`src/rtl/stopwatch_pkg.sv`:
```
// stopwatch_counter shared types and constants.
// Optional lap-hold feature: define STOPWATCH_LAP_HOLD_EN.
package stopwatch_pkg;

    typedef enum logic [1:0] {
        IDLE  = 2'd0,
        RUN   = 2'd1,
        PAUSE = 2'd2,
        FULL  = 2'd3
    } sw_state_e;

    localparam int          BCD_W           = 16;
    localparam logic [3:0]  SEC_TENS_MAX    = 4'd5;
    localparam logic [3:0]  DIGIT_MAX       = 4'd9;
    localparam int          MAX_SEC_DEFAULT = 3599;

    // seconds -> {min tens, min units, sec tens, sec units}
    function automatic logic [BCD_W-1:0] to_bcd(input int s);
        int m;
        int r;
        m = s / 60;
        r = s % 60;
        return {4'(m / 10), 4'(m % 10), 4'(r / 10), 4'(r % 10)};
    endfunction

endpackage

```
`src/rtl/stopwatch_counter_if.sv`:
```
// Control strobes and display outputs of stopwatch_counter.
// master drives the strobes, slave is the stopwatch.
interface stopwatch_counter_if;
    import stopwatch_pkg::*;

    logic             tick;
    logic             start_stop;
    logic             clear;
    logic             lap;
    logic [BCD_W-1:0] bcd;
    logic             running;
    logic             full;
    logic             lap_active;

    modport master (
        output tick, start_stop, clear, lap,
        input  bcd, running, full, lap_active
    );

    modport slave (
        input  tick, start_stop, clear, lap,
        output bcd, running, full, lap_active
    );

endinterface

```
`src/rtl/stopwatch_counter_digit.sv`:
```
// One BCD digit with programmable wrap limit.
// carry is combinational so a chain ripples in one cycle.
module bcd_digit_counter
    import stopwatch_pkg::*;
#(
    parameter logic [3:0] LIMIT = DIGIT_MAX
) (
    input  logic       clk,
    input  logic       reset,
    input  logic       clr,
    input  logic       inc,
    output logic [3:0] digit,
    output logic       carry
);

    assign carry = inc && (digit == LIMIT);

    always_ff @(posedge clk or negedge reset) begin
        if (!reset) begin
            digit <= 4'd0;
        end else if (clr) begin
            digit <= 4'd0;
        end else if (inc) begin
            digit <= carry ? 4'd0 : digit + 4'd1;
        end
    end

endmodule

```
`src/rtl/stopwatch_counter.sv`:
```
// Count-up mm:ss stopwatch, saturating at MAX_SEC.
// Lap hold built only with STOPWATCH_LAP_HOLD_EN defined.
module stopwatch_counter
    import stopwatch_pkg::*;
#(
    parameter int MAX_SEC = MAX_SEC_DEFAULT
) (
    input  logic                clk,
    input  logic                reset,
    stopwatch_counter_if.slave  sw
);

    localparam logic [BCD_W-1:0] MAX_BCD = to_bcd(MAX_SEC);
    localparam logic [BCD_W-1:0] PRE_BCD = to_bcd(MAX_SEC - 1);

    sw_state_e        state_q;
    sw_state_e        state_d;
    logic             running_q;
    logic             full_q;
    logic             inc;
    logic [2:0]       cy;
    logic [BCD_W-1:0] live;

    // start_stop and clear both preempt the tick
    assign inc = (state_q == RUN) && sw.tick && !sw.start_stop &&
                 !sw.clear && (live != MAX_BCD);

    always_comb begin
        state_d = state_q;
        unique case (state_q)
            IDLE:    if (sw.start_stop) state_d = RUN;
            RUN:     if (sw.start_stop) state_d = PAUSE;
                     else if (inc && live == PRE_BCD) state_d = FULL;
            PAUSE:   if (sw.start_stop) state_d = RUN;
            FULL:    state_d = FULL;
            default: state_d = IDLE;
        endcase
        if (sw.clear) state_d = IDLE;
    end

    always_ff @(posedge clk or negedge reset) begin
        if (!reset) begin
            state_q   <= IDLE;
            running_q <= 1'b0;
            full_q    <= 1'b0;
        end else begin
            state_q   <= state_d;
            running_q <= (state_d == RUN);
            full_q    <= (state_d == FULL);
        end
    end

    bcd_digit_counter #(.LIMIT(DIGIT_MAX)) u_sec_u (
        .clk(clk), .reset(reset), .clr(sw.clear),
        .inc(inc), .digit(live[3:0]), .carry(cy[0])
    );

    bcd_digit_counter #(.LIMIT(SEC_TENS_MAX)) u_sec_t (
        .clk(clk), .reset(reset), .clr(sw.clear),
        .inc(cy[0]), .digit(live[7:4]), .carry(cy[1])
    );

    bcd_digit_counter #(.LIMIT(DIGIT_MAX)) u_min_u (
        .clk(clk), .reset(reset), .clr(sw.clear),
        .inc(cy[1]), .digit(live[11:8]), .carry(cy[2])
    );

    logic mt_carry_unused;

    bcd_digit_counter #(.LIMIT(SEC_TENS_MAX)) u_min_t (
        .clk(clk), .reset(reset), .clr(sw.clear),
        .inc(cy[2]), .digit(live[15:12]), .carry(mt_carry_unused)
    );

    assign sw.running = running_q;
    assign sw.full    = full_q;

`ifdef STOPWATCH_LAP_HOLD_EN
    logic [BCD_W-1:0] lap_q;
    logic             lap_act_q;
    logic             lap_ok;

    assign lap_ok = sw.lap && ((state_q == RUN) || (state_q == PAUSE));

    always_ff @(posedge clk or negedge reset) begin
        if (!reset) begin
            lap_q     <= '0;
            lap_act_q <= 1'b0;
        end else if (sw.clear) begin
            lap_act_q <= 1'b0;
        end else if (lap_ok) begin
            if (!lap_act_q) lap_q <= live;
            lap_act_q <= !lap_act_q;
        end
    end

    assign sw.bcd        = lap_act_q ? lap_q : live;
    assign sw.lap_active = lap_act_q;
`else
    logic lap_unused;

    assign lap_unused    = sw.lap;
    assign sw.bcd        = live;
    assign sw.lap_active = 1'b0;
`endif

endmodule

```
`src/flat_wrapper.sv`:
```
// flat-port wrapper written by rule: the top's interface ports become plain ports
module stopwatch_counter_flat import stopwatch_pkg::*;
#(
    parameter int MAX_SEC = MAX_SEC_DEFAULT
)
  (clk, reset, sw_tick, sw_start_stop, sw_clear, sw_lap, sw_bcd, sw_running, sw_full, sw_lap_active);
  stopwatch_counter_if sw_i ();
  input  logic clk;
  input  logic reset;
  input wire logic [$bits(sw_i.tick)-1:0] sw_tick;
  input wire logic [$bits(sw_i.start_stop)-1:0] sw_start_stop;
  input wire logic [$bits(sw_i.clear)-1:0] sw_clear;
  input wire logic [$bits(sw_i.lap)-1:0] sw_lap;
  output wire logic [$bits(sw_i.bcd)-1:0] sw_bcd;
  output wire logic [$bits(sw_i.running)-1:0] sw_running;
  output wire logic [$bits(sw_i.full)-1:0] sw_full;
  output wire logic [$bits(sw_i.lap_active)-1:0] sw_lap_active;
  assign sw_i.tick = sw_tick;
  assign sw_i.start_stop = sw_start_stop;
  assign sw_i.clear = sw_clear;
  assign sw_i.lap = sw_lap;
  assign sw_bcd = sw_i.bcd;
  assign sw_running = sw_i.running;
  assign sw_full = sw_i.full;
  assign sw_lap_active = sw_i.lap_active;
  stopwatch_counter #(.MAX_SEC(MAX_SEC)) u_core (.clk(clk), .reset(reset), .sw(sw_i));
endmodule
```
`config.mk`:
```
export PLATFORM = asap7
export DESIGN_NAME = stopwatch_counter_flat
export DESIGN_NICKNAME = d
export VERILOG_FILES = /design/src/rtl/stopwatch_pkg.sv /design/src/rtl/stopwatch_counter_if.sv /design/src/rtl/stopwatch_counter_digit.sv /design/src/rtl/stopwatch_counter.sv /design/src/flat_wrapper.sv
export SDC_FILE = /design/constraint.sdc
export NUM_CORES = 1
export LEC_CHECK = 0
export BUFFER_PORTS_ARGS = -buffer_cell BUFx2_ASAP7_75t_R
export CORE_MARGIN = 0.75
export CORE_UTILIZATION = 45
export CORNER = BC
export CTS_CLUSTER_SIZE = 30
export DETAILED_ROUTE_END_ITERATION = 16
export PLACE_DENSITY = 0.68
export SYNTH_ARGS = -nofsm -noshare
export SYNTH_HDL_FRONTEND = slang
export SYNTH_HIERARCHICAL = 1
export SYNTH_MINIMUM_KEEP_SIZE = 0
export SYNTH_SLANG_ARGS = --single-unit
```
`constraint.sdc`:
```
# times in ps, capacitances in fF
create_clock -name clk -period 370 [get_ports clk]
set_clock_uncertainty 5 [all_clocks]
set_input_delay 74 -clock clk [delete_from_list [all_inputs] [get_ports clk]]
set_output_delay 74 -clock clk [all_outputs]
set_load 10 [all_outputs]
```
`asap7_excerpts/config.mk`:
```
# From asap7/config.mk (excerpt)
# A value set with ?= is a default, which the design's own settings replace.
export DONT_USE_CELLS          = *x1p*_ASAP7* *xp*_ASAP7*
export DONT_USE_CELLS          += SDF* ICG*
export IO_PLACER_H             ?= M4
export IO_PLACER_V             ?= M5
export PLACE_DENSITY ?= 0.60
export MIN_ROUTING_LAYER       ?= M2
export MIN_CLK_ROUTING_LAYER   ?= M4
export MAX_ROUTING_LAYER       ?= M7
```
`asap7_excerpts/tech.lef`:
```
# From asap7/lef/asap7_tech_1x_201209.lef (excerpt)
LAYER M2
  TYPE ROUTING ;
  DIRECTION HORIZONTAL ;
  WIDTH 0.018 ;
  PITCH 0.045 0.036 ;
END M2
LAYER M3
  TYPE ROUTING ;
  DIRECTION VERTICAL ;
  PITCH 0.036 ;
  WIDTH 0.018 ;
END M3
LAYER M4
  TYPE ROUTING ;
  DIRECTION HORIZONTAL ;
  PITCH 0.048 ;
  WIDTH 0.024 ;
END M4
LAYER M5
  TYPE ROUTING ;
  DIRECTION VERTICAL ;
  PITCH 0.048 ;
  WIDTH 0.024 ;
END M5
LAYER M6
  TYPE ROUTING ;
  DIRECTION HORIZONTAL ;
  PITCH 0.064 ;
  WIDTH 0.032 ;
END M6
LAYER M7
  TYPE ROUTING ;
  DIRECTION VERTICAL ;
  PITCH 0.064 ;
  WIDTH 0.032 ;
  TYPE ROUTING ;
  DIRECTION VERTICAL ;
END M7
# From asap7/lef/asap7sc7p5t_28_R_1x_220121a.lef (excerpt)
SITE asap7sc7p5t
  CLASS CORE ;
  SIZE 0.054 BY 0.270 ;
END asap7sc7p5t
```
`asap7_excerpts/setRC.tcl`:
```
# From asap7/setRC.tcl (excerpt)
# kohm/um and fF/um, for estimates until the routed wires are extracted.
set_layer_rc -layer M2 -resistance 4.62311E-02 -capacitance 1.84542E-01
set_layer_rc -layer M3 -resistance 3.63251E-02 -capacitance 1.53955E-01
set_layer_rc -layer M4 -resistance 2.03083E-02 -capacitance 1.89434E-01
set_layer_rc -layer M5 -resistance 1.93005E-02 -capacitance 1.71593E-01
set_layer_rc -layer M6 -resistance 1.18619E-02 -capacitance 1.76146E-01
set_layer_rc -layer M7 -resistance 1.25311E-02 -capacitance 1.47030E-01
set_wire_rc -signal -resistance 3.23151E-02 -capacitance 1.73323E-01
set_wire_rc -clock -resistance 5.13971E-02 -capacitance 1.44549E-01
```
`asap7_excerpts/cells.lib`:
```
/* Excerpt of the cell library that the flow read, with its values unchanged. Cells: for some kinds
   of gate, the type with the most instances after synthesis (run 1). It also covers part of the
   worst setup path after synthesis (run 1). Some of that path's arcs have their delay table, with
   only the index points near the path's slews and loads. Where several tables fit an arc's edges,
   the slowest sets its delay; tables that set no delay on this path are left out. All files have
   the units and conditions of the first. Everything else is left out. */
/* asap7/lib/NLDM/asap7sc7p5t_AO_RVT_FF_nldm_211120.lib.gz */
library (asap7sc7p5t_AO_RVT_FF_nldm_211120) {
  delay_model : table_lookup;
  capacitive_load_unit (1,ff);
  leakage_power_unit : "1pW";
  time_unit : "1ps";
  voltage_unit : "1V";
  input_threshold_pct_fall : 50;
  input_threshold_pct_rise : 50;
  nom_temperature : 0;
  nom_voltage : 0.77;
  output_threshold_pct_fall : 50;
  output_threshold_pct_rise : 50;
  slew_lower_threshold_pct_fall : 10;
  slew_lower_threshold_pct_rise : 10;
  slew_upper_threshold_pct_fall : 90;
  slew_upper_threshold_pct_rise : 90;
  operating_conditions (PVT_0P77V_0C) {
    process : 1;
    temperature : 0;
    voltage : 0.77;
  }
  lu_table_template (delay_template_7x7_x1) {
    variable_1 : input_net_transition;
    variable_2 : total_output_net_capacitance;
  }
  cell (AO21x1_ASAP7_75t_R) {
    area : 0.08748;
    leakage_power () {
      value : 82.0151;
    }
    pin (Y) {
      direction : output;
      function : "(A1 * A2) + (B)";
    }
    pin (A1) {
      direction : input;
      capacitance : 0.620008;
    }
    pin (A2) {
      direction : input;
      capacitance : 0.634173;
    }
    pin (B) {
      direction : input;
      capacitance : 0.634463;
    }
  }
  cell (AOI21x1_ASAP7_75t_R) {
    area : 0.11664;
    pin (Y) {
      direction : output;
      function : "(!A1 * !B) + (!A2 * !B)";
      timing () {
        related_pin : "A2";
        timing_sense : negative_unate;
        timing_type : combinational;
        cell_rise (delay_template_7x7_x1) {
          index_1 ("10, 20");
          index_2 ("0.72, 1.44, 2.88");
          values ( \
            "8.77546, 10.6628, 14.3608", \
            "10.5845, 12.7651, 16.7629" \
          );
        }
      }
    }
    pin (A1) {
      direction : input;
      capacitance : 1.23979;
    }
    pin (A2) {
      direction : input;
      capacitance : 1.08977;
    }
    pin (B) {
      direction : input;
      capacitance : 1.24162;
    }
  }
}
/* asap7/lib/NLDM/asap7sc7p5t_INVBUF_RVT_FF_nldm_220122.lib.gz */
library (asap7sc7p5t_INVBUF_RVT_FF_nldm_211120) {
  lu_table_template (delay_template_7x7_x1) {
    variable_1 : input_net_transition;
    variable_2 : total_output_net_capacitance;
  }
  cell (INVx1_ASAP7_75t_R) {
    area : 0.04374;
    leakage_power () {
      value : 32.6162;
    }
    pin (Y) {
      direction : output;
      function : "!A";
      timing () {
        related_pin : "A";
        timing_sense : negative_unate;
        timing_type : combinational;
        cell_fall (delay_template_7x7_x1) {
          index_1 ("20, 40");
          index_2 ("0.72, 1.44, 2.88");
          values ( \
            "7.4414, 10.1602, 14.3589", \
            "9.35102, 13.0167, 18.6943" \
          );
        }
      }
    }
    pin (A) {
      direction : input;
      capacitance : 0.683716;
    }
  }
}
/* asap7/lib/NLDM/asap7sc7p5t_OA_RVT_FF_nldm_211120.lib.gz */
library (asap7sc7p5t_OA_RVT_FF_nldm_211120) {
  lu_table_template (delay_template_7x7_x1) {
    variable_1 : input_net_transition;
    variable_2 : total_output_net_capacitance;
  }
  cell (OAI21x1_ASAP7_75t_R) {
    area : 0.11664;
    pin (Y) {
      direction : output;
      function : "(!A1 * !A2) + (!B)";
      timing () {
        related_pin : "B";
        timing_sense : negative_unate;
        timing_type : combinational;
        when : "(!A1 * A2)";
        cell_rise (delay_template_7x7_x1) {
          index_1 ("10, 20");
          index_2 ("0.72, 1.44");
          values ( \
            "5.77036, 7.0775", \
            "7.50921, 9.28714" \
          );
        }
      }
    }
    pin (A1) {
      direction : input;
      capacitance : 1.23921;
    }
    pin (A2) {
      direction : input;
      capacitance : 1.07892;
    }
    pin (B) {
      direction : input;
      capacitance : 1.37889;
    }
  }
}
/* asap7/lib/NLDM/asap7sc7p5t_SIMPLE_RVT_FF_nldm_211120.lib.gz */
library (asap7sc7p5t_SIMPLE_RVT_FF_nldm_250407) {
  lu_table_template (delay_template_7x7) {
    variable_1 : input_net_transition;
    variable_2 : total_output_net_capacitance;
  }
  cell (AND5x1_ASAP7_75t_R) {
    area : 0.11664;
    pin (Y) {
      direction : output;
      function : "(A * B * C * D * E)";
      timing () {
        related_pin : "D";
        timing_sense : positive_unate;
        timing_type : combinational;
        cell_fall (delay_template_7x7) {
          index_1 ("5, 10, 20");
          index_2 ("5.76, 11.52");
          values ( \
            "28.2231, 41.6599", \
            "29.9202, 43.3653", \
            "33.2821, 46.7168" \
          );
        }
      }
    }
    pin (A) {
      direction : input;
      capacitance : 0.565781;
    }
    pin (B) {
      direction : input;
      capacitance : 0.521039;
    }
    pin (C) {
      direction : input;
      capacitance : 0.519626;
    }
    pin (D) {
      direction : input;
      capacitance : 0.519304;
    }
    pin (E) {
      direction : input;
      capacitance : 0.560405;
    }
  }
  cell (NOR2x1_ASAP7_75t_R) {
    area : 0.08748;
    pin (Y) {
      direction : output;
      function : "(!A * !B)";
      timing () {
        related_pin : "B";
        timing_sense : negative_unate;
        timing_type : combinational;
        cell_fall (delay_template_7x7) {
          index_1 ("40, 80, 160");
          index_2 ("0.72, 1.44, 2.88");
          values ( \
            "11.1162, 14.5169, 20.0074", \
            "14.1667, 18.6409, 25.8586", \
            "18.2503, 24.149, 33.5791" \
          );
        }
      }
    }
    pin (A) {
      direction : input;
      capacitance : 1.08944;
    }
    pin (B) {
      direction : input;
      capacitance : 1.10419;
    }
  }
  cell (OR5x1_ASAP7_75t_R) {
    area : 0.11664;
    pin (Y) {
      direction : output;
      function : "(A) + (B) + (C) + (D) + (E)";
      timing () {
        related_pin : "D";
        timing_sense : positive_unate;
        timing_type : combinational;
        cell_fall (delay_template_7x7) {
          index_1 ("10, 20");
          index_2 ("0.72, 1.44");
          values ( \
            "31.9488, 35.1254", \
            "33.6021, 36.7786" \
          );
        }
      }
    }
    pin (A) {
      direction : input;
      capacitance : 0.56734;
    }
    pin (B) {
      direction : input;
      capacitance : 0.522478;
    }
    pin (C) {
      direction : input;
      capacitance : 0.520474;
    }
    pin (D) {
      direction : input;
      capacitance : 0.52088;
    }
    pin (E) {
      direction : input;
      capacitance : 0.561649;
    }
  }
}
/* asap7/lib/NLDM/asap7sc7p5t_SEQ_RVT_FF_nldm_220123.lib */
library (asap7sc7p5t_SEQ_RVT_FF_nldm_220123) {
  lu_table_template (delay_template_7x7) {
    variable_1 : input_net_transition;
    variable_2 : total_output_net_capacitance;
  }
  cell (DFFASRHQNx1_ASAP7_75t_R) {
    area : 0.37908;
    leakage_power () {
      value : 190.671;
    }
    pin (QN) {
      direction : output;
      function : "IQN";
      timing () {
        related_pin : "CLK";
        timing_sense : non_unate;
        timing_type : rising_edge;
        cell_fall (delay_template_7x7) {
          index_1 ("5, 10");
          index_2 ("2.88, 5.76, 11.52");
          values ( \
            "46.7566, 56.3899, 71.9257", \
            "48.2945, 57.9249, 73.4601" \
          );
        }
      }
    }
    pin (CLK) {
      direction : input;
      capacitance : 0.503152;
    }
    pin (D) {
      direction : input;
      capacitance : 0.623429;
    }
    pin (RESETN) {
      direction : input;
      capacitance : 0.802909;
    }
    pin (SETN) {
      direction : input;
      capacitance : 1.16446;
    }
    ff (IQN,IQNN) {
      clear : "!SETN";
      clocked_on : "CLK";
      next_state : "!D";
      preset : "!RESETN";
    }
  }
}
```
-- Cells and area after synthesis (run 1), for the excerpt's cell types
- instances and area (cell ; count ; total area (um2)):
    DFFASRHQNx1 ; 20 ; 7.582
    INVx1 ; 19 ; 0.831
    AO21x1 ; 10 ; 0.875
    NOR2x1 ; 9 ; 0.787
    OR5x1 ; 5 ; 0.583
    OAI21x1 ; 4 ; 0.467
    AND5x1 ; 3 ; 0.350
    AOI21x1 ; 3 ; 0.350
    types not in the excerpt (26) ; 69 ; 6.882
    all cells ; 142 ; 18.706

-- Worst setup path after synthesis (run 1), arc by arc
Ideal clock, no wire load.
- path kind: flip-flop to flip-flop
- clock arrival at the launching flip-flop: 0.0 ps
- arcs (cell ; arc ; edges ; slew at the input (ps) ; fanout ; load (fF) ; arc delay (ps)):
    DFFASRHQNx1 ; CLK->QN ; rise->fall ; 0.0 ; 5 ; 3.59 ; 47.6
    INVx1 ; A->Y ; fall->rise ; 30.2 ; 4 ; 12.81 ; 45.7
    NOR2x1 ; B->Y ; rise->fall ; 78.9 ; 1 ; 0.51 ; 12.8
    AND5x1 ; D->Y ; fall->fall ; 16.2 ; 1 ; 1.04 ; 21.0
    AND5x2 ; C->Y ; fall->fall ; 8.4 ; 4 ; 3.02 ; 21.9
    AOI21x1 ; A2->Y ; fall->rise ; 12.2 ; 3 ; 2.78 ; 14.6
    AND2x4 ; B->Y ; rise->rise ; 23.6 ; 5 ; 3.60 ; 19.3
    AND4x2 ; D->Y ; rise->rise ; 9.7 ; 6 ; 4.03 ; 32.3
    AND5x1 ; E->Y ; rise->rise ; 20.3 ; 3 ; 2.78 ; 36.7
    AND2x4 ; B->Y ; rise->rise ; 24.5 ; 5 ; 3.60 ; 19.5
    AND4x2 ; D->Y ; rise->rise ; 9.8 ; 6 ; 4.03 ; 32.3
    INVx1 ; A->Y ; rise->fall ; 20.2 ; 3 ; 1.69 ; 10.9
    OR5x1 ; D->Y ; fall->fall ; 13.2 ; 1 ; 1.38 ; 35.4
    OAI21x1 ; B->Y ; fall->rise ; 15.3 ; 1 ; 0.62 ; 6.5
- arrival time: 356.4 ps
- required time: 350.0 ps
- setup slack: -6.5 ps

==> impl_metrics.env, run 1 <==
export IMPL_cts_resized=0
export IMPL_clkLatencyLatePin_ps=35
export IMPL_period_needed_ps=353
export IMPL_p_sw_share_pct=38.6
export IMPL_start_util_pct=47.0
export IMPL_wl_um=329
export IMPL_holdCritPathClass="in -> async"
export IMPL_reg2reg_from="u_core/u_min_u/digit[2]$_DFFE_PN0P_"
export IMPL_ir_worst_vdd_mv=1.69
export IMPL_area_delta_synth_final_pct=20.5
export IMPL_synth_area_um2=18.6
export IMPL_gr_total_overflow=0
export IMPL_drt_iter0_markers=15
export IMPL_critPathLaunch="u_core/u_min_u/digit[2]$_DFFE_PN0P_"
export IMPL_grt_pass1_vias=1338
export IMPL_via_count=1364
export IMPL_rsz0062_at_grt="false"
export IMPL_p_per_area_mw_per_mm2=4600
export IMPL_drt_pre_antenna_iters=3
export IMPL_cts_root_buf="BUFx2"
export IMPL_avgSynthCellArea_um2=0.132
export IMPL_hpwl_um=251
export IMPL_clk_pin_slew_worst_paths_ps=26
export IMPL_yosys_warnings=37
export IMPL_p_leak_nw=11.3
export IMPL_post_drt_wl_per_cell_um=1.44
export IMPL_syn_inst=141
export IMPL_cts_setup_buffers=0
export IMPL_worst_setup_path_start_kind="flip-flop"
export IMPL_num_io_pins=25
export IMPL_holdBufCountCts=0
export IMPL_grt_use_total_pct=7.08
export IMPL_die_x_um=7.93
export IMPL_num_rows=23
export IMPL_fin_area_um2=22.4
export IMPL_critical_path_class="reg -> reg"
export IMPL_coreArea_um2=39.6
export IMPL_required_ps=389
export IMPL_nFillCells=233
export IMPL_slew_headroom_pct=79.0
export IMPL_clock_sinks=20
export IMPL_hold_viol=0
export IMPL_fin_setup_tns_ps=0
export IMPL_status="completed"
export IMPL_grt_max_degree=21
export IMPL_tightest_slew_ps=67.1
export IMPL_worst_path_max_fanout=5
export IMPL_num_antenna_cells=0
export IMPL_p_int_mw=0.0633
export IMPL_nNetsFinal=189
export IMPL_drv_cap=0
export IMPL_reg2reg_to="u_core/u_min_t/digit[2]$_DFFE_PN0P_"
export IMPL_place_area_um2=22.1
export IMPL_ff2ff_setup_slack_ps=17
export IMPL_clockBufferDepth=2
export IMPL_via_per_inst=5.98
export IMPL_critPathCapture="u_core/u_min_t/digit[2]$_DFFE_PN0P_"
export IMPL_io_buffers=22
export IMPL_fin_crit_sh_pct=95.5
export IMPL_drc_errors=0
export IMPL_cts_buffers=3
export IMPL_r2r_cells=13
export IMPL_pwr_share_clk_pct=39.3
export IMPL_pwr_share_comb_pct=14.7
export IMPL_slew_violations=0
export IMPL_power_mw=0.103
export IMPL_crit_arrival_ps=373
export IMPL_setup_viol_count_final=0
export IMPL_post_route_cells_drive_above_1_share_pct=37.4
export IMPL_p_sw_mw=0.0398
export IMPL_seqPwrFrac_pct=45.9
export IMPL_die_h_um=7.93
export IMPL_htreeDepth=1
export IMPL_cts_tree="done"
export IMPL_postRouteAntennaNets=0
export IMPL_max_freq_ghz=2.83
export IMPL_gp_congestion=0.497
export IMPL_dieArea_um2=62.8
export IMPL_endpoint_kind="flip-flop"
export IMPL_grt_pass1_wl_um=546
## through the flow
step	cells	utilization [%]	setup slack, ps	hold slack, ps
2_1_floorplan	156	-	3.47	47.2
3_3_place_gp	224	55.9	12.7	48.8
3_5_place_dp	224	55.9	11.0	49.2
4_1_cts	228	56.6	17.4	38.4
5_1_grt	228	56.6	6.41	38.7
6_report	228	56.6	16.7	39.1
## power groups by stage
| stage | combinational [mW] | clock [mW] | sequential (mW) |
|---|---|---|---|
| after floorplan | 0.00982 | 0 | 0.0488 |
| after global placement | 0.0150 | 0 | 0.0489 |
| after detailed placement | 0.0152 | 0 | 0.0489 |
| after CTS | 0.0152 | 0.0417 | 0.0474 |
| after global routing | 0.0161 | 0.0433 | 0.0475 |
| final | 0.0152 | 0.0405 | 0.0474 |
## worst max-delay path, stage by stage, from the launching register on
cell and delay, ps:
DFFASRHQNx1 58, INVx2 16, NOR2x1 9, AND5x1 20
AND5x2 23, AOI21x1 16, AND2x4 20, AND4x2 27
AND5x1 37, AND2x4 20, AND4x2 32, INVx1 12
OR5x1 36, OAI21x1 7
## routing by layer
layer | routed length [um] | track usage [%] | part of all wire [%]
M7 | 0 | 0 | 0
M6 | 0 | 0 | 0
M5 | 11 | 2.56 | 3.3
M4 | 24 | 1.81 | 7.3
M3 | 167 | 14.7 | 51
M2 | 125 | 15.4 | 38
## worst min-delay path by stage
stage	startpoint	end	slack [ps]	cells after the start
floorplan	u_core/u_min_u/digit[3]$_DFFE_PN0P_	u_core/u_min_u/digit[3]$_DFFE_PN0P_	47	2
global placement	u_core/u_sec_u/digit[3]$_DFFE_PN0P_	u_core/u_sec_u/digit[3]$_DFFE_PN0P_	49	2
detailed placement	u_core/u_min_u/digit[3]$_DFFE_PN0P_	u_core/u_min_u/digit[3]$_DFFE_PN0P_	49	2
CTS	reset	u_core/sw.running$_DFF_PN0_	38	1
global route	reset	u_core/u_min_t/digit[3]$_DFFE_PN0P_	39	1
finish	reset	u_core/u_min_t/digit[3]$_DFFE_PN0P_	39	1
## placed cells by master (no fill, tap or decap), types with 3 or more instances in the layout
| cell | count |
|---|---|
| OA21x2 | 3 |
| INVx2 | 7 |
| NOR2x1 | 9 |
| BUFx3 | 3 |
| TIEHIx1 | 20 |
| OR2x2 | 6 |
| DFFASRHQNx1 | 20 |
| AND3x1 | 3 |
| OR5x1 | 5 |
| AOI21x1 | 3 |
| AND4x1 | 3 |
| AO21x1 | 10 |
| BUFx2 | 25 |
| INVx1 | 18 |
| OA211x2 | 3 |
| OR4x1 | 4 |
| INVx3 | 5 |
| OAI21x1 | 4 |
| OR3x1 | 4 |
| NAND2x1 | 4 |
## sequential cells by signal (all words and copies together) (netlist names)
register / flops
u_core/u_min_t/digit: 4
u_core/u_min_u/digit: 4
u_core/u_sec_t/digit: 4
u_core/u_sec_u/digit: 4
u_core/state_q: 2
u_core/sw.full: 1
u_core/sw.running: 1
## layout make-up
cell class	instances	area [um^2]	area share (%)
multi-input combinational	81	8.73	39.0
clock buffer	3	0.219	0.977
timing repair buffer	25	1.87	8.33
inverter	31	1.66	7.42
clock inverter	1	0.0729	0.326
tie	21	0.919	4.10
sequential	20	7.58	33.9
tap	46	1.34	5.99
No activity file was read; power rests on OpenSTA's default activity.
==> run 2: changes to the inputs <==
- ABC_AREA: unset -> 1
- PLACE_DENSITY: 0.68 -> 0.66
==> impl_metrics.env, run 2 <==
export IMPL_status="completed"
export IMPL_io_buffers=22
export IMPL_tightest_slew_ps=66.4
export IMPL_required_ps=389
export IMPL_critical_path_max_stage_delay_ps=59
export IMPL_syn_inst=195
export IMPL_place_area_um2=28.2
export IMPL_fin_area_um2=28.6
export IMPL_critPathCapture="u_core/u_min_t/digit[3]$_DFFE_PN0P_"
export IMPL_via_per_inst=5.36
export IMPL_drv_cap=0
export IMPL_critical_path_class="reg -> reg"
export IMPL_die_x_um=8.84
export IMPL_gp_congestion=0.553
export IMPL_crit_chain="INVx1, NOR2x1, NAND2x2, NOR2x2, AOI21x1, NAND3x1, NOR2x1, INVx1, OR3x1, NOR2x1, NAND3x1, NOR2x1, NOR2x2, INVx1, NAND3x1, NOR2x1, NOR2x1"
export IMPL_grt_max_degree=21
export IMPL_worst_path_max_fanout=4
export IMPL_layout_common_cells="31 x NOR2x1, 26 x INVx1, 25 x BUFx2, 22 x NAND2x1"
export IMPL_setup_ws_ps=29.1
export IMPL_hold_slack_ps=38.3
export IMPL_start_util_pct=47.4
export IMPL_max_freq_ghz=2.93
export IMPL_grt_use_total_pct=6.26
export IMPL_clk_pin_slew_worst_paths_ps=26
export IMPL_critPathLaunch="u_core/u_min_u/digit[2]$_DFFE_PN0P_"
export IMPL_coreArea_um2=51.2
export IMPL_drc_errors=0
export IMPL_clock_sinks=20
export IMPL_ff2ff_setup_slack_ps=29
export IMPL_via_count=1560
export IMPL_drt_pre_antenna_iters=2
export IMPL_stdcell_count=291
export IMPL_cpMostUsedCell="NOR2x1"
export IMPL_fin_crit_sh_pct=92.1
export IMPL_die_h_um=8.84
export IMPL_p_leak_nw=15.6
export IMPL_place_inst=287
export IMPL_hpwl_um=296
export IMPL_period_needed_ps=341
export IMPL_power_mw=0.121
export IMPL_endpoint_kind="flip-flop"
export IMPL_grt_pass1_vias=1458
export IMPL_num_antenna_cells=0
export IMPL_hold_viol=0
export IMPL_p_per_area_mw_per_mm2=4230
export IMPL_slew_violations=0
export IMPL_cts_buffers=3
export IMPL_yosys_warnings=37
export IMPL_htreeDepth=1
export IMPL_post_route_cells_drive_above_1_share_pct=31.0
export IMPL_pre_cts_ws_ps=19.0
export IMPL_holdBufCountCts=0
export IMPL_reg2reg_to="u_core/u_min_t/digit[3]$_DFFE_PN0P_"
export IMPL_rsz0062_at_grt="false"
export IMPL_nNetsFinal=246
export IMPL_synth_area_um2=24.3
export IMPL_ir_worst_vdd_mv=1.34
export IMPL_avgSynthCellArea_um2=0.124
export IMPL_postRouteAntennaNets=0
export IMPL_cts_tree="done"
export IMPL_clockBufferDepth=2
export IMPL_area_delta_synth_final_pct=17.8
export IMPL_fin_setup_tns_ps=0
export IMPL_gr_total_overflow=0
export IMPL_wl_um=358
export IMPL_setup_viol_count_final=0
export IMPL_grt_pass1_wl_um=629
export IMPL_clkLatencyLatePin_ps=35
export IMPL_slew_headroom_pct=79.2
export IMPL_cts_root_buf="BUFx2"
export IMPL_drt_iter0_markers=12
export IMPL_num_io_pins=25
export IMPL_cts_resized=0
export IMPL_r2r_cells=17
export IMPL_reg2reg_from="u_core/u_min_u/digit[2]$_DFFE_PN0P_"
export IMPL_worst_setup_path_start_kind="flip-flop"
export IMPL_cts_setup_buffers=0
export IMPL_slowest_stage="DFFASRHQNx1"
export IMPL_num_rows=26
export IMPL_crit_arrival_ps=360
export IMPL_dieArea_um2=78.2
export IMPL_holdCritPathClass="in -> async"
export IMPL_final_common_cell="NOR2x1"
export IMPL_post_route_util_pct=55.9
export IMPL_nFillCells=327
export IMPL_post_drt_wl_per_cell_um=1.23
-- run 2: per-layer routing --
| layer | routed length [um] | vias up | track usage (%) |
|---|---|---|---|
| M3 | 176 | 49 | 12.1 |
| M4 | 14 | 20 | 1.39 |
| M7 | 0 | - | 0 |
| M5 | 14 | 0 | 2.40 |
| M2 | 152 | 844 | 14.6 |
| M1 | - | 647 | - |
| M6 | 0 | 0 | 0 |
-- run 2: worst min path at each step --
| stage | startpoint | cells after the start | to |
|---|---|---|---|
| floorplan | u_core/u_min_t/digit[3]$_DFFE_PN0P_ | 2 | u_core/u_min_t/digit[3]$_DFFE_PN0P_ |
| global placement | u_core/u_sec_t/digit[3]$_DFFE_PN0P_ | 2 | u_core/u_sec_t/digit[3]$_DFFE_PN0P_ |
| detailed placement | u_core/u_sec_t/digit[3]$_DFFE_PN0P_ | 2 | u_core/u_sec_t/digit[3]$_DFFE_PN0P_ |
| CTS | reset | 1 | u_core/u_min_u/digit[3]$_DFFE_PN0P_ |
| global route | reset | 1 | u_core/u_min_u/digit[3]$_DFFE_PN0P_ |
| finish | reset | 1 | u_core/u_min_u/digit[1]$_DFFE_PN0P_ |
-- run 2: critical path, delay by kind of cell, from the launching register on --
| kind | cells | cell delay, ps |
|---|---|---|
| buf+inv | 3 | 46 |
| simple gates | 13 | 205 |
| compound gates | 1 | 11 |
| flops | 1 | 59 |
-- run 2: final cells by class --
type	count	area (um^2)	area share (%)
Tap cell	52	1.52	5.30
Multi-Input combinational cell	126	13.9	48.6
Sequential cell	20	7.58	26.5
Tie cell	21	0.919	3.21
Inverter	40	2.16	7.55
Timing Repair Buffer	28	2.13	7.45
Clock buffer	4	0.394	1.38
-- run 2: power by group --
group | internal [mW] | switching [mW]
registers | 0.0469 | 0.000774
logic | 0.00565 | 0.0180
clock network | 0.0232 | 0.0264
==> run 3: changes to the inputs <==
- BUFFER_PORTS_ARGS: -buffer_cell BUFx2_ASAP7_75t_R -> -buffer_cell BUFx4_ASAP7_75t_R
==> impl_metrics.env, run 3 (synthesis gave the netlist of run 2 again) <==
export IMPL_status="completed"
export IMPL_crit_chain="INVx1, NOR2x1, NAND2x2, NOR2x2, AOI21x1, NAND3x1, NOR2x1, INVx1, OR3x1, NOR2x1, NAND3x1, NOR2x1, NOR2x2, INVx1, NAND3x1, NOR2x1, NOR2x1"
export IMPL_postRouteAntennaNets=0
export IMPL_slew_headroom_pct=85.5
export IMPL_cts_resized=0
export IMPL_reg2reg_to="u_core/u_min_t/digit[3]$_DFFE_PN0P_"
export IMPL_num_rows=26
export IMPL_period_needed_ps=340
export IMPL_cts_tree="done"
export IMPL_max_freq_ghz=2.94
export IMPL_clk_pin_slew_worst_paths_ps=26
export IMPL_drc_errors=0
export IMPL_post_route_cells_drive_above_1_share_pct=31.0
export IMPL_io_buffers=22
export IMPL_ff2ff_setup_slack_ps=30
export IMPL_dieArea_um2=78.2
export IMPL_clockBufferDepth=2
export IMPL_stdcell_count=291
export IMPL_gp_congestion=0.538
export IMPL_grt_pass1_wl_um=640
export IMPL_grt_pass1_vias=1491
export IMPL_critical_path_class="reg -> reg"
export IMPL_ir_worst_vdd_mv=1.29
export IMPL_hpwl_um=305
export IMPL_area_delta_synth_final_pct=20.5
export IMPL_routed_wl_m3_um=176
export IMPL_start_util_pct=47.4
export IMPL_coreArea_um2=51.2
export IMPL_grt_max_degree=21
export IMPL_layout_common_cells="31 x NOR2x1, 26 x INVx1, 22 x BUFx4, 22 x NAND2x1"
export IMPL_drt_pre_antenna_iters=2
export IMPL_clkLatencyLatePin_ps=35
export IMPL_fin_setup_tns_ps=0
export IMPL_via_per_inst=5.36
export IMPL_num_io_pins=25
export IMPL_crit_arrival_ps=360
export IMPL_drt_iter0_markers=12
export IMPL_htreeDepth=1
export IMPL_post_drt_wl_per_cell_um=1.25
export IMPL_place_area_um2=28.8
export IMPL_clock_sinks=20
export IMPL_final_common_cell="NOR2x1"
export IMPL_endpoint_kind="flip-flop"
export IMPL_cpMostUsedCell="NOR2x1"
export IMPL_die_x_um=8.84
export IMPL_path_buf_inv=3
export IMPL_r2r_cells=17
export IMPL_num_antenna_cells=0
export IMPL_wl_um=365
export IMPL_holdCritPathClass="in -> async"
export IMPL_gr_total_overflow=0
export IMPL_cts_setup_buffers=0
export IMPL_critPathTopFamily="simple AND/OR/NAND/NOR gates"
export IMPL_m4WireLength_um=14
export IMPL_cts_buffers=3
export IMPL_cts_root_buf="BUFx2"
export IMPL_p_leak_nw=16.4
export IMPL_fin_area_um2=29.2
export IMPL_die_h_um=8.84
export IMPL_holdBufCountCts=0
export IMPL_reg2reg_from="u_core/u_min_u/digit[2]$_DFFE_PN0P_"
export IMPL_rsz0062_at_grt="false"
export IMPL_wl_m2_um=159
export IMPL_slowest_stage="DFFASRHQNx1"
export IMPL_nNetsFinal=246
export IMPL_drv_cap=0
export IMPL_grt_use_total_pct=6.40
export IMPL_critical_path_max_stage_delay_ps=58
export IMPL_p_per_area_mw_per_mm2=4160
export IMPL_hold_viol=0
export IMPL_worst_setup_path_start_kind="flip-flop"
export IMPL_via_count=1561
export IMPL_place_inst=287
export IMPL_worst_path_max_fanout=4
export IMPL_required_ps=390
export IMPL_setup_viol_count_final=0
export IMPL_fin_crit_sh_pct=91.9
export IMPL_tightest_slew_ps=46.3
export IMPL_hold_slack_ps=36.4
export IMPL_slew_violations=0
[run 3: cell types whose count changed in the layout (fill, tap and decap cells not counted)]
cell / change
BUFx2: -22
BUFx4: +22
[run 3: cell type report]
type                            instances  area, um^2
Timing Repair Buffer                   28        2.77
Clock buffer                            4       0.394
Fill cell                             319        21.9
Tap cell                               52        1.52
Sequential cell                        20        7.58
Tie cell                               21       0.919
Inverter                               40        2.16
Multi-Input combinational cell        126        13.9
[run 3: worst max path at each step]
stage                                              from                             endpoint  slack [ps]  depth (start not counted)
floorplan           u_core/u_min_u/digit[2]$_DFFE_PN0P_  u_core/u_min_t/digit[2]$_DFFE_PN0P_          13                         17
global placement                          sw_start_stop  u_core/u_min_t/digit[3]$_DFFE_PN0P_          19                         16
detailed placement                        sw_start_stop  u_core/u_min_t/digit[3]$_DFFE_PN0P_          17                         16
CTS                 u_core/u_min_u/digit[2]$_DFFE_PN0P_  u_core/u_min_t/digit[3]$_DFFE_PN0P_          31                         17
global route        u_core/u_min_u/digit[2]$_DFFE_PN0P_  u_core/u_min_t/digit[3]$_DFFE_PN0P_          15                         17
finish              u_core/u_min_u/digit[2]$_DFFE_PN0P_  u_core/u_min_t/digit[3]$_DFFE_PN0P_          30                         17
[run 3: metrics by stage]
stage / power (mW) / setup slack [ps] / util [%]
after detailed placement: 0.0740 / 17.4 / 56.4
after global routing: 0.127 / 14.9 / 57.1
final: 0.122 / 29.8 / 57.1
after floorplan: 0.0669 / 12.8 / -
after CTS: 0.123 / 30.7 / 57.1
after global placement: 0.0739 / 18.7 / 56.4
[run 3: worst register-to-register path, stage by stage (launching register included)]
cell and delay, ps:
DFFASRHQNx1 58, INVx1 24, NOR2x1 17, NAND2x2 9
NOR2x2 9, AOI21x1 12, NAND3x1 20, NOR2x1 20
INVx1 10, OR3x1 17, NOR2x1 20, NAND3x1 25
NOR2x1 20, NOR2x2 15, INVx1 13, NAND3x1 16
NOR2x1 12, NOR2x1 9
[run 3: report_power, final]
group          leakage [nW]  switching (mW)  total (mW)  internal (mW)
Combinational          14.1          0.0180      0.0247        0.00665
Sequential             2.01        0.000751      0.0476         0.0469
Clock                 0.283          0.0262      0.0494         0.0232
Total                  16.4          0.0450       0.122         0.0767
[run 3: per-layer routing]
| metal | share of wire [%] | GRT usage, % | vias to the layer above |
|---|---|---|---|
| M2 | 44 | 15.2 | 845 |
| M1 | - | - | 647 |
| M6 | 0 | 0 | 0 |
| M3 | 48 | 12.2 | 44 |
| M5 | 3.8 | 2.46 | 0 |
| M7 | 0 | 0 | - |
| M4 | 3.8 | 1.28 | 25 |
